## src/rtl/parallel_window_buf.sv

```systemverilog
`default_nettype none
// =============================================================================
// parallel_window_buf : beat-in / sliding-window / slice-out buffer for the PE array.
// Optional feature macro: PARALLEL_RANGE_CHECK_EN (out-of-range read detection).
// Revision: 1.0
// =============================================================================
module parallel_window_buf #(
  parameter int WORD_WIDTH  = 24,
  parameter int IN_WORDS    = 3,
  parameter int WIN_WORDS   = 18,
  parameter int OUT_WORDS   = 3,
  parameter int INDEX_WIDTH = 5
) (
  input  logic                            clk,
  input  logic                            reset,
  input  logic                            mode,
  input  logic                            in_valid,
  output logic                            in_ready,
  input  logic [IN_WORDS*WORD_WIDTH-1:0]  in_data,
  input  logic                            rd_req,
  output logic                            rd_ready,
  input  logic [INDEX_WIDTH-1:0]          wei_index,
  input  logic                            reused,
  input  logic                            row_done,
  input  logic                            frame_done,
  output logic                            out_valid,
  input  logic                            out_ready,
  output logic [OUT_WORDS*WORD_WIDTH-1:0] out_data,
  output logic [INDEX_WIDTH-1:0]          base_index,
  output logic [INDEX_WIDTH-1:0]          fill_count,
  output logic                            range_err
);

  typedef enum logic [1:0] {
    ST_EMPTY = 2'd0,
    ST_FILL  = 2'd1,
    ST_FULL  = 2'd2,
    ST_SLIDE = 2'd3
  } state_t;

  localparam int OFF_W = INDEX_WIDTH + 1;
  localparam int AW    = (WIN_WORDS > 1) ? $clog2(WIN_WORDS) : 1;

  state_t                          state_q, state_d;
  logic [WORD_WIDTH-1:0]           win_q [WIN_WORDS];
  logic [WORD_WIDTH-1:0]           win_d [WIN_WORDS];
  logic [INDEX_WIDTH-1:0]          base_q, base_d;
  logic [INDEX_WIDTH-1:0]          fill_q, fill_d;
  logic                            out_valid_q, out_valid_d;
  logic [OUT_WORDS*WORD_WIDTH-1:0] out_data_q, out_data_d;
  logic                            range_err_q, range_err_d;

  logic                            out_free;
  logic                            pass_mode;
  logic                            beat_acc;
  logic                            rd_acc;
  logic [INDEX_WIDTH-1:0]          base_sel;
  logic [INDEX_WIDTH-1:0]          rd_off;
  logic                            slice_oob;
  logic [OUT_WORDS*WORD_WIDTH-1:0] slice;
  logic [OUT_WORDS*WORD_WIDTH-1:0] pass_data;
  logic [OFF_W-1:0]                fill_sum;
  logic [OFF_W-1:0]                base_sum;

  assign out_free  = !out_valid_q || out_ready;
  assign pass_mode = (state_q == ST_EMPTY) && !mode;
  assign base_sel  = reused ? base_q : '0;
  assign fill_sum  = {1'b0, fill_q} + OFF_W'(IN_WORDS);
  assign base_sum  = {1'b0, base_q} + OFF_W'(IN_WORDS);

`ifdef PARALLEL_RANGE_CHECK_EN
  logic [OFF_W-1:0] offset_full;
  assign offset_full = {1'b0, wei_index} + {1'b0, base_sel};
  assign rd_off      = offset_full[INDEX_WIDTH-1:0];
  assign slice_oob   = ({1'b0, offset_full} + (OFF_W+1)'(OUT_WORDS)) > (OFF_W+1)'(WIN_WORDS);
`else
  assign rd_off      = wei_index + base_sel;
  assign slice_oob   = 1'b0;
`endif

  // Words past the top of the window read as zero.
  for (genvar k = 0; k < OUT_WORDS; k++) begin : g_slice
    logic [OFF_W-1:0] idx;
    assign idx = {1'b0, rd_off} + OFF_W'(k);
    assign slice[k*WORD_WIDTH +: WORD_WIDTH] =
      (idx < OFF_W'(WIN_WORDS)) ? win_q[idx[AW-1:0]] : '0;
  end

  if (IN_WORDS >= OUT_WORDS) begin : g_pass_trunc
    assign pass_data = in_data[OUT_WORDS*WORD_WIDTH-1:0];
  end else begin : g_pass_zext
    assign pass_data = {{((OUT_WORDS-IN_WORDS)*WORD_WIDTH){1'b0}}, in_data};
  end

  always_comb begin
    in_ready = 1'b0;
    case (state_q)
      ST_EMPTY:          in_ready = mode ? 1'b1 : out_free;
      ST_FILL, ST_SLIDE: in_ready = 1'b1;
      default:           in_ready = 1'b0;
    endcase
    // A flush wins over a beat arriving in the same cycle.
    if (frame_done || !reset) begin
      in_ready = 1'b0;
    end
  end

  assign rd_ready = (state_q == ST_FULL) && out_free;
  assign beat_acc = in_valid && in_ready;
  assign rd_acc   = rd_req && rd_ready;

  always_comb begin
    state_d     = state_q;
    fill_d      = fill_q;
    base_d      = base_q;
    win_d       = win_q;
    out_valid_d = out_valid_q;
    out_data_d  = out_data_q;
    range_err_d = range_err_q;

    if (rd_acc) begin
      out_valid_d = 1'b1;
      out_data_d  = slice_oob ? '0 : slice;
      range_err_d = range_err_q || slice_oob;
    end else if (beat_acc && pass_mode) begin
      out_valid_d = 1'b1;
      out_data_d  = pass_data;
    end else if (out_ready) begin
      out_valid_d = 1'b0;
    end

    if (beat_acc && !pass_mode) begin
      for (int i = 0; i < WIN_WORDS - IN_WORDS; i++) begin
        win_d[i] = win_q[i + IN_WORDS];
      end
      for (int k = 0; k < IN_WORDS; k++) begin
        win_d[WIN_WORDS - IN_WORDS + k] = in_data[k*WORD_WIDTH +: WORD_WIDTH];
      end
      fill_d = (fill_sum >= OFF_W'(WIN_WORDS)) ? INDEX_WIDTH'(WIN_WORDS)
                                               : fill_sum[INDEX_WIDTH-1:0];
    end

    case (state_q)
      ST_EMPTY: begin
        if (beat_acc && mode) begin
          state_d = (fill_sum >= OFF_W'(WIN_WORDS)) ? ST_FULL : ST_FILL;
        end
      end
      ST_FILL: begin
        if (beat_acc && (fill_sum >= OFF_W'(WIN_WORDS))) begin
          state_d = ST_FULL;
        end
      end
      ST_FULL: begin
        if (row_done) begin
          if (!reused) begin
            state_d = ST_SLIDE;
          end else begin
            base_d = (base_sum >= OFF_W'(WIN_WORDS)) ? '0 : base_sum[INDEX_WIDTH-1:0];
          end
        end
      end
      ST_SLIDE: begin
        if (beat_acc) begin
          state_d = ST_FULL;
        end
      end
      default: state_d = ST_EMPTY;
    endcase

    if (frame_done) begin
      state_d     = ST_EMPTY;
      fill_d      = '0;
      base_d      = '0;
      range_err_d = 1'b0;
    end
  end

  always_ff @(posedge clk or negedge reset) begin
    if (!reset) begin
      state_q     <= ST_EMPTY;
      fill_q      <= '0;
      base_q      <= '0;
      out_valid_q <= 1'b0;
      out_data_q  <= '0;
      range_err_q <= 1'b0;
      for (int i = 0; i < WIN_WORDS; i++) begin
        win_q[i] <= '0;
      end
    end else begin
      state_q     <= state_d;
      fill_q      <= fill_d;
      base_q      <= base_d;
      out_valid_q <= out_valid_d;
      out_data_q  <= out_data_d;
      range_err_q <= range_err_d;
      for (int i = 0; i < WIN_WORDS; i++) begin
        win_q[i] <= win_d[i];
      end
    end
  end

  assign out_valid  = out_valid_q;
  assign out_data   = out_data_q;
  assign base_index = base_q;
  assign fill_count = fill_q;
  assign range_err  = range_err_q;

endmodule
`default_nettype wire

```

## config.mk

```make
export PLATFORM = asap7
export DESIGN_NAME = parallel_window_buf
export DESIGN_NICKNAME = d
export VERILOG_FILES = /design/src/rtl/parallel_window_buf.sv
export SDC_FILE = /design/constraint.sdc
export NUM_CORES = 2
export LEC_CHECK = 0
export ABC_AREA = 0
export CORE_MARGIN = 2
export CORE_UTILIZATION = 38
export CORNER = BC
export CTS_CLUSTER_SIZE = 16
export DETAILED_ROUTE_END_ITERATION = 10
export DONT_BUFFER_PORTS = 1
export PLACE_DENSITY = 0.56
export SETUP_SLACK_MARGIN = 20.0
export SYNTH_ARGS = -nofsm -noshare
export SYNTH_HDL_FRONTEND = slang
export SYNTH_SLANG_ARGS = --single-unit
```

## constraint.sdc

```tcl
# times in ps, capacitances in fF
create_clock -name clk -period 960 [get_ports clk]
set_clock_uncertainty 15 [all_clocks]
set_input_delay 144 -clock clk [delete_from_list [all_inputs] [get_ports clk]]
set_output_delay 144 -clock clk [all_outputs]
set_load 1 [all_outputs]
```

# ---- Yosys cells after proc, flatten, opt, wreduce, memory -nomap -nowiden
# Cells that the tools add are included.
dict set report totals {
  reg_bits 518
  ramBits 0
  rom_bits 0
  inputBits 86
  latchBits 0
  memories 0
  out_inout_bits 86
  word_cells 110
}
dict set report op_classes {
  n_shift 0
  n_reduce_logical 24
  n_bitwise 3
  add_sub_neg 5
  mux 38
  n_mul 0
  n_eq_ne 8
  div_mod_pow 0
  n_lt_le_gt_ge 8
}
# cell count
set ops {}
lappend ops {{$bmux 24 s5} 3}
lappend ops {{$mux 24} 9}
lappend ops {{$mux 72} 2}
lappend ops {{$mux 5} 9}
lappend ops {{$add 5x2->6 const B} 3}
lappend ops {{$ge 6x6->1 const B} 3}
lappend ops {{$not 5->6} 3}
lappend ops {{$mux 2} 7}
lappend ops {{$ge 6x5->1 const B} 2}
lappend ops {{$lt 6x5->1 const B} 2}
lappend ops {{$ne 3x3->1 const B} 4}
lappend ops {{$reduce_bool 2->1} 5}
lappend ops {{$logic_and 1x1->1} 8}
lappend ops {{$pmux 2 s4} 1}
lappend ops {{$add 5x1->6 const B} 1}
lappend ops {{$mux 1} 6}
lappend ops {{$add 5x5->5} 1}
lappend ops {{$lt 5x5->1 const B} 1}
lappend ops {{$reduce_and 5->1} 1}
lappend ops {{$eq 2x2->1 const B} 2}
lappend ops {{$logic_not 1->1} 4}
lappend ops {{$ne 3x2->1 const B} 1}
lappend ops {{$reduce_and 3->1} 1}
lappend ops {{$reduce_bool 3->1} 1}
lappend ops {{other kinds (5)} 6}

# ---- Longest topological paths before layout
dict set report logic_depth {
  word_depth 10
  ltp_mapped 14
  depth_no_buf 11
}

# ---- Worst setup path before layout
# OpenSTA, ideal clock, no wires.
dict set report synth_path {
  path_type {in2reg}
  from {input reused}
  to {register out_data_q[71], in the netlist out_data[71]}
  path_slack_ps 518.5
  setup_ps 15.5
  stages 13
  arrival_time_ps 411.0
  path_buffers 3
  required_time_ps 929.5
  cell_sequence {BUFx3 AND3x1 FAx1 INVx1 OA221x2 AO221x1 XNOR2x2 BUFx2 OR2x2 BUFx2 AO221x1 AO21x1 AOI22x1}
}
dict set report synth_between {
  elab_chain_cells 9
  word_cells_on_any_way 10
  cone_classes {2 x add/sub; 1 x order compare; 6 x mux; 1 x bitwise}
}
# element line_no
set synth_lines {}
lappend synth_lines {{start, declared} 23} ;# input logic reused,
lappend synth_lines {{$mux 5 *} 67} ;# assign base_sel = reused ? base_q : '0;
lappend synth_lines {{$add 5x5->5 *} 77} ;# assign rd_off = wei_index + base_sel;
lappend synth_lines {{$add 5x2->6 *} 84} ;# assign idx = {1'b0, rd_off} + OFF_W'(k);
lappend synth_lines {{$not 5->6 (not written as such)} 86} ;# (idx < OFF_W'(WIN_WORDS)) ? win_q[idx[AW-1:0]] : '0;
lappend synth_lines {{$bmux 24 s5} 86}
lappend synth_lines {{$mux 24 (not written as such) (2 in series)} 86}
lappend synth_lines {{$mux 24 *} 86}
lappend synth_lines {{$mux 72 *} 121} ;# if (rd_acc) begin
lappend synth_lines {{end signal, assigned} 195} ;# out_data_q <= out_data_d;
lappend synth_lines {{end, declared} 50} ;# logic [OUT_WORDS*WORD_WIDTH-1:0] out_data_q, out_data_d;
# Every way passes the cells marked *; elsewhere a longest branch is shown, timed or not. The select of a mux whose other input is x is not followed.
# A chain may end at the register's enable or synchronous reset.

# ---- Worst setup path after layout
dict set report layout_path {
  from {input reset}
  to {register out_data_q[24], in the netlist out_data[24]}
}
dict set report layout_between {
  elab_chain_cells 6
}
# element line_no
set layout_lines {}
lappend layout_lines {{start, declared} 15} ;# input logic reset,
lappend layout_lines {{$logic_not 1->1 (no line)} --}
lappend layout_lines {{$logic_or 1x1->1} 103} ;# if (frame_done || !reset) begin
lappend layout_lines {{$mux 1} 103}
lappend layout_lines {{named net in_ready} 18} ;# output logic in_ready,
lappend layout_lines {{$logic_and 1x1->1} 109} ;# assign beat_acc = in_valid && in_ready;
lappend layout_lines {{$logic_and 1x1->1} 125} ;# end else if (beat_acc && pass_mode) begin
lappend layout_lines {{$reduce_bool 2->1 (no line)} --}
# The timed path passes the listed nets, and every way through them passes these cells.

==> results.sh <==
export IMPL_nNetsFinal=4170
export IMPL_rrSetupSlack_ps=340
export IMPL_leakagePower_nw=304.3
export IMPL_vdd_drop_max_v=0.002428
export IMPL_cts_setup_buffers=0
export IMPL_holdPathEnd="out_data[57]"
export IMPL_critPathMostFrequentCell="BUFx24"
export IMPL_grtUsageTotal_pct=12.28
export IMPL_synth_flop_cell="DFFASRHQNx1"
export IMPL_cts_hold_buf=0
export IMPL_ant_nets=0
export IMPL_num_vias=43090
export IMPL_slowest_stage="NOR2x2"
export IMPL_ys_top_cells_by_area="DFFASRHQNx1 37%, AOI21x1 10%, AND2x2 6.2%"
export IMPL_post_cts_resized=0
export IMPL_die_w_um=41.45
export IMPL_p_int_w=0.001866
export IMPL_tritoncts="built"
export IMPL_crit_path_max_incr_delay_ps=62
export IMPL_seq_area_frac_synth_pct=36.78
export IMPL_gp_congestion=0.5942
export IMPL_end_kind="flip-flop"
export IMPL_synthCells=3892
export IMPL_drt_iter0_markers=1231
export IMPL_numCtsBuffers=38
export IMPL_grt_pass1_wl_mm=25.43
export IMPL_cts_root_buf="BUFx8"
export IMPL_path_clk_slew_ps=11
export IMPL_p_sw_w=0.001071
export IMPL_r2r_end="out_data[19]"
export IMPL_io_pins=172
export IMPL_grt_max_degree=270
export IMPL_critPathBufInv=4
export IMPL_die_height_um=41.45
export IMPL_clk_path_buf_depth=3
export IMPL_pwr_share_seq_pct=46.2
export IMPL_area_growth_pct=4.134
export IMPL_core_region_area_um2=1392
export IMPL_post_route_min_period_ps=720.8
export IMPL_insertion_delay_ps=77
export IMPL_cpLargestDelayFamily="simple AND/OR/NAND/NOR gates"
export IMPL_overflow=0
export IMPL_vias_per_cell=9.729
export IMPL_p_per_area_nw_per_um2=5293
export IMPL_r2r_cells=11
export IMPL_power_w=0.002937
export IMPL_path_class="in2reg"
export IMPL_min_from="out_data[57]"
export IMPL_syn_area_um2=532.9
export IMPL_antennaDiodeCount=0
export IMPL_cp_max_fo=151
export IMPL_fp_row_count=138
export IMPL_drv_cap=0
export IMPL_finalSetupTns_ps=0
export IMPL_async_reset_ff_share_pct=100.0
export IMPL_slew_headroom_pct=-4.665
export IMPL_route_detailed_drc=0
export IMPL_required_ps=1013
export IMPL_cp_start_kind="input pin"
export IMPL_tightest_slew_ps=334.9
export IMPL_r2r_start="base_index[0]"
export IMPL_syn_area_per_cell_um2=0.1369
export IMPL_cp_data_arrival_time_ps=774
export IMPL_wl_mm=18.38
export IMPL_firstDrtPassIters=5
export IMPL_yosys_area_top_type="DFFASRHQNx1"
export IMPL_status="finished with violations"
export IMPL_post_synth_top_count_cell="DFFASRHQNx1"
export IMPL_wl_per_cell_um=4.151
export IMPL_violations="slew limit"
export IMPL_synth_warning_count=1
export IMPL_grt_pass1_vias=35550
export IMPL_min_path_type="reg2reg"
export IMPL_synth_top_area_share_pct=36.78
export IMPL_p_sw_share_pct=36.47
export IMPL_hold_viol_final=0
export IMPL_cp_cell_sequence="BUFx24 > BUFx24 > BUFx24 > AND4x1 > AND4x2 > NOR2x2 > BUFx6f > AO21x1 > AO21x1 > OA21x2"
export IMPL_power_frac_comb_pct=31.5
export IMPL_h_tree_depth=2
export IMPL_placement_io_buffers=0
export IMPL_min_delay_path_depth=1
export IMPL_fin_crit_sh_pct=75.08
export IMPL_ys_ff_latch=517
export IMPL_start_util_pct=38.27
export IMPL_clock_sinks=517
export IMPL_slew_viol_final=50
export IMPL_die_area_um2=1718
export IMPL_ys_types=44
export IMPL_fmax_mhz=1387
export IMPL_grt_setup_unrepaired="no"
export IMPL_synth_top_cells_by_count="517 x DFFASRHQNx1, 458 x AOI21x1, 393 x BUFx2"
export IMPL_clockPowerShare_pct=22.3
export IMPL_drive_above_1_share_pct=22.29
export IMPL_hpwlAfterDp_mm=11.48
export IMPL_final_setup_viol_count=0
[area by class of cell]
class                           instances  area (um2)
Clock buffer                           38       11.46
Multi-Input combinational cell       2843       300.2
Tie cell                              518       22.66
Fill cell                            7005       837.4
Tap cell                              346       10.09
Clock inverter                          2      0.6998
Timing Repair Buffer                   69       9.477
Inverter                               96       4.330
Sequential cell                       517       196.0
[how the worst max path moves through the flow]
stage | cells after the start | end | start
after global placement | 10 | out_data[26] | reset
final | 10 | out_data[24] | reset
after floorplan | 13 | out_data[71] | reused
after global routing | 10 | out_data[25] | reset
after CTS | 10 | out_data[25] | reset
after detailed placement | 10 | out_data[25] | reset
[power groups by stage]
stage | clock network (W) | logic, W | registers, W
6_report | 0.000655 | 0.000925 | 0.00136
5_1_grt | 0.000680 | 0.000959 | 0.00137
4_1_cts | 0.000656 | 0.000913 | 0.00135
3_5_place_dp | 0 | 0.000911 | 0.00137
3_3_place_gp | 0 | 0.000905 | 0.00137
2_1_floorplan | 0 | 0.000787 | 0.00130
[placed cells by master, fill, tap and decap left out, types with 4 or more instances in the layout]
cell type / netlist / final
AND2x2: 379 / 378
DFFASRHQNx1: 517 / 517
XNOR2x2: 8 / 8
OA22x2: 17 / 17
BUFx16f: 0 / 39
AO21x1: 353 / 351
AOI211x1: 142 / 142
OA211x2: 140 / 140
OA21x2: 216 / 216
OR5x1: 5 / 5
OAI22x1: 8 / 8
OR2x2: 12 / 12
AO221x1: 84 / 84
NOR3x1: 8 / 8
TIEHIx1: 1 / 517
OAI21x1: 109 / 109
AND4x1: 33 / 32
NOR2x1: 99 / 98
AO32x1: 23 / 23
NAND2x1: 15 / 13
OR3x1: 257 / 256
AND3x1: 367 / 366
INVx3: 3 / 4
INVx1: 92 / 91
AOI21x1: 458 / 458
BUFx6f: 7 / 17
OA221x2: 6 / 6
AOI22x1: 13 / 13
BUFx8: 0 / 5
BUFx3: 31 / 43
OR4x1: 60 / 60
AOI221x1: 19 / 19
[worst reg2reg max path: cells and delay by family (launching register included)]
kind	cells	stage delay, ps
AOI/OAI and AO/OA	4	90
and+or+nand+nor	2	181
adders and majority gates	1	41
DFF	1	72
buffers and inverters	4	204
[per-layer routing]
metal,vias up,track usage (%),wire length (um)
M6,10,0.2938,56
M4,330,6.325,2853
M3,3532,23.58,8528
M5,42,2.483,561
M2,25150,27.79,6365
M1,14030,-,-
M7,-,0.09669,18
[cells by family (layout without fill, tap and decap cells)]
family,after synthesis,in the layout,share of synthesized area [%]
AOI/OAI and AO/OA,1596,1596,35.20
xor gates and xnor gates,9,9,0.2736
adders and majority gates,1,1,0.03830
buffers and inverters,530,205,6.950
DFF,517,517,36.78
other,2,518,0.01642
and+or+nand+nor,1237,1237,20.75
[metrics by stage]
stage | util (%) | cells | worst slack [ps] | cell area [um2] | hold slack [ps]
floorplan | - | 4408 | 518.5 | 555.5 | 22.23
global placement | 38.84 | 4383 | 276.7 | 540.8 | 23.72
detailed placement | 38.84 | 4383 | 283.5 | 540.8 | 24.10
CTS | 39.72 | 4423 | 366.3 | 553.0 | 22.63
global route | 39.86 | 4429 | 222.0 | 554.9 | 26.12
finish | 39.86 | 4429 | 239.2 | 554.9 | 24.28
[flip-flops by register name, summed over array words and instances (netlist names)]
| signal | flops |
|---|---|
| out_data | 72 |
| state_q | 2 |
| base_index | 5 |
| win_q | 432 |
| out_valid | 1 |
| fill_count | 5 |
Note: power is estimated with default switching activity, not from simulation.
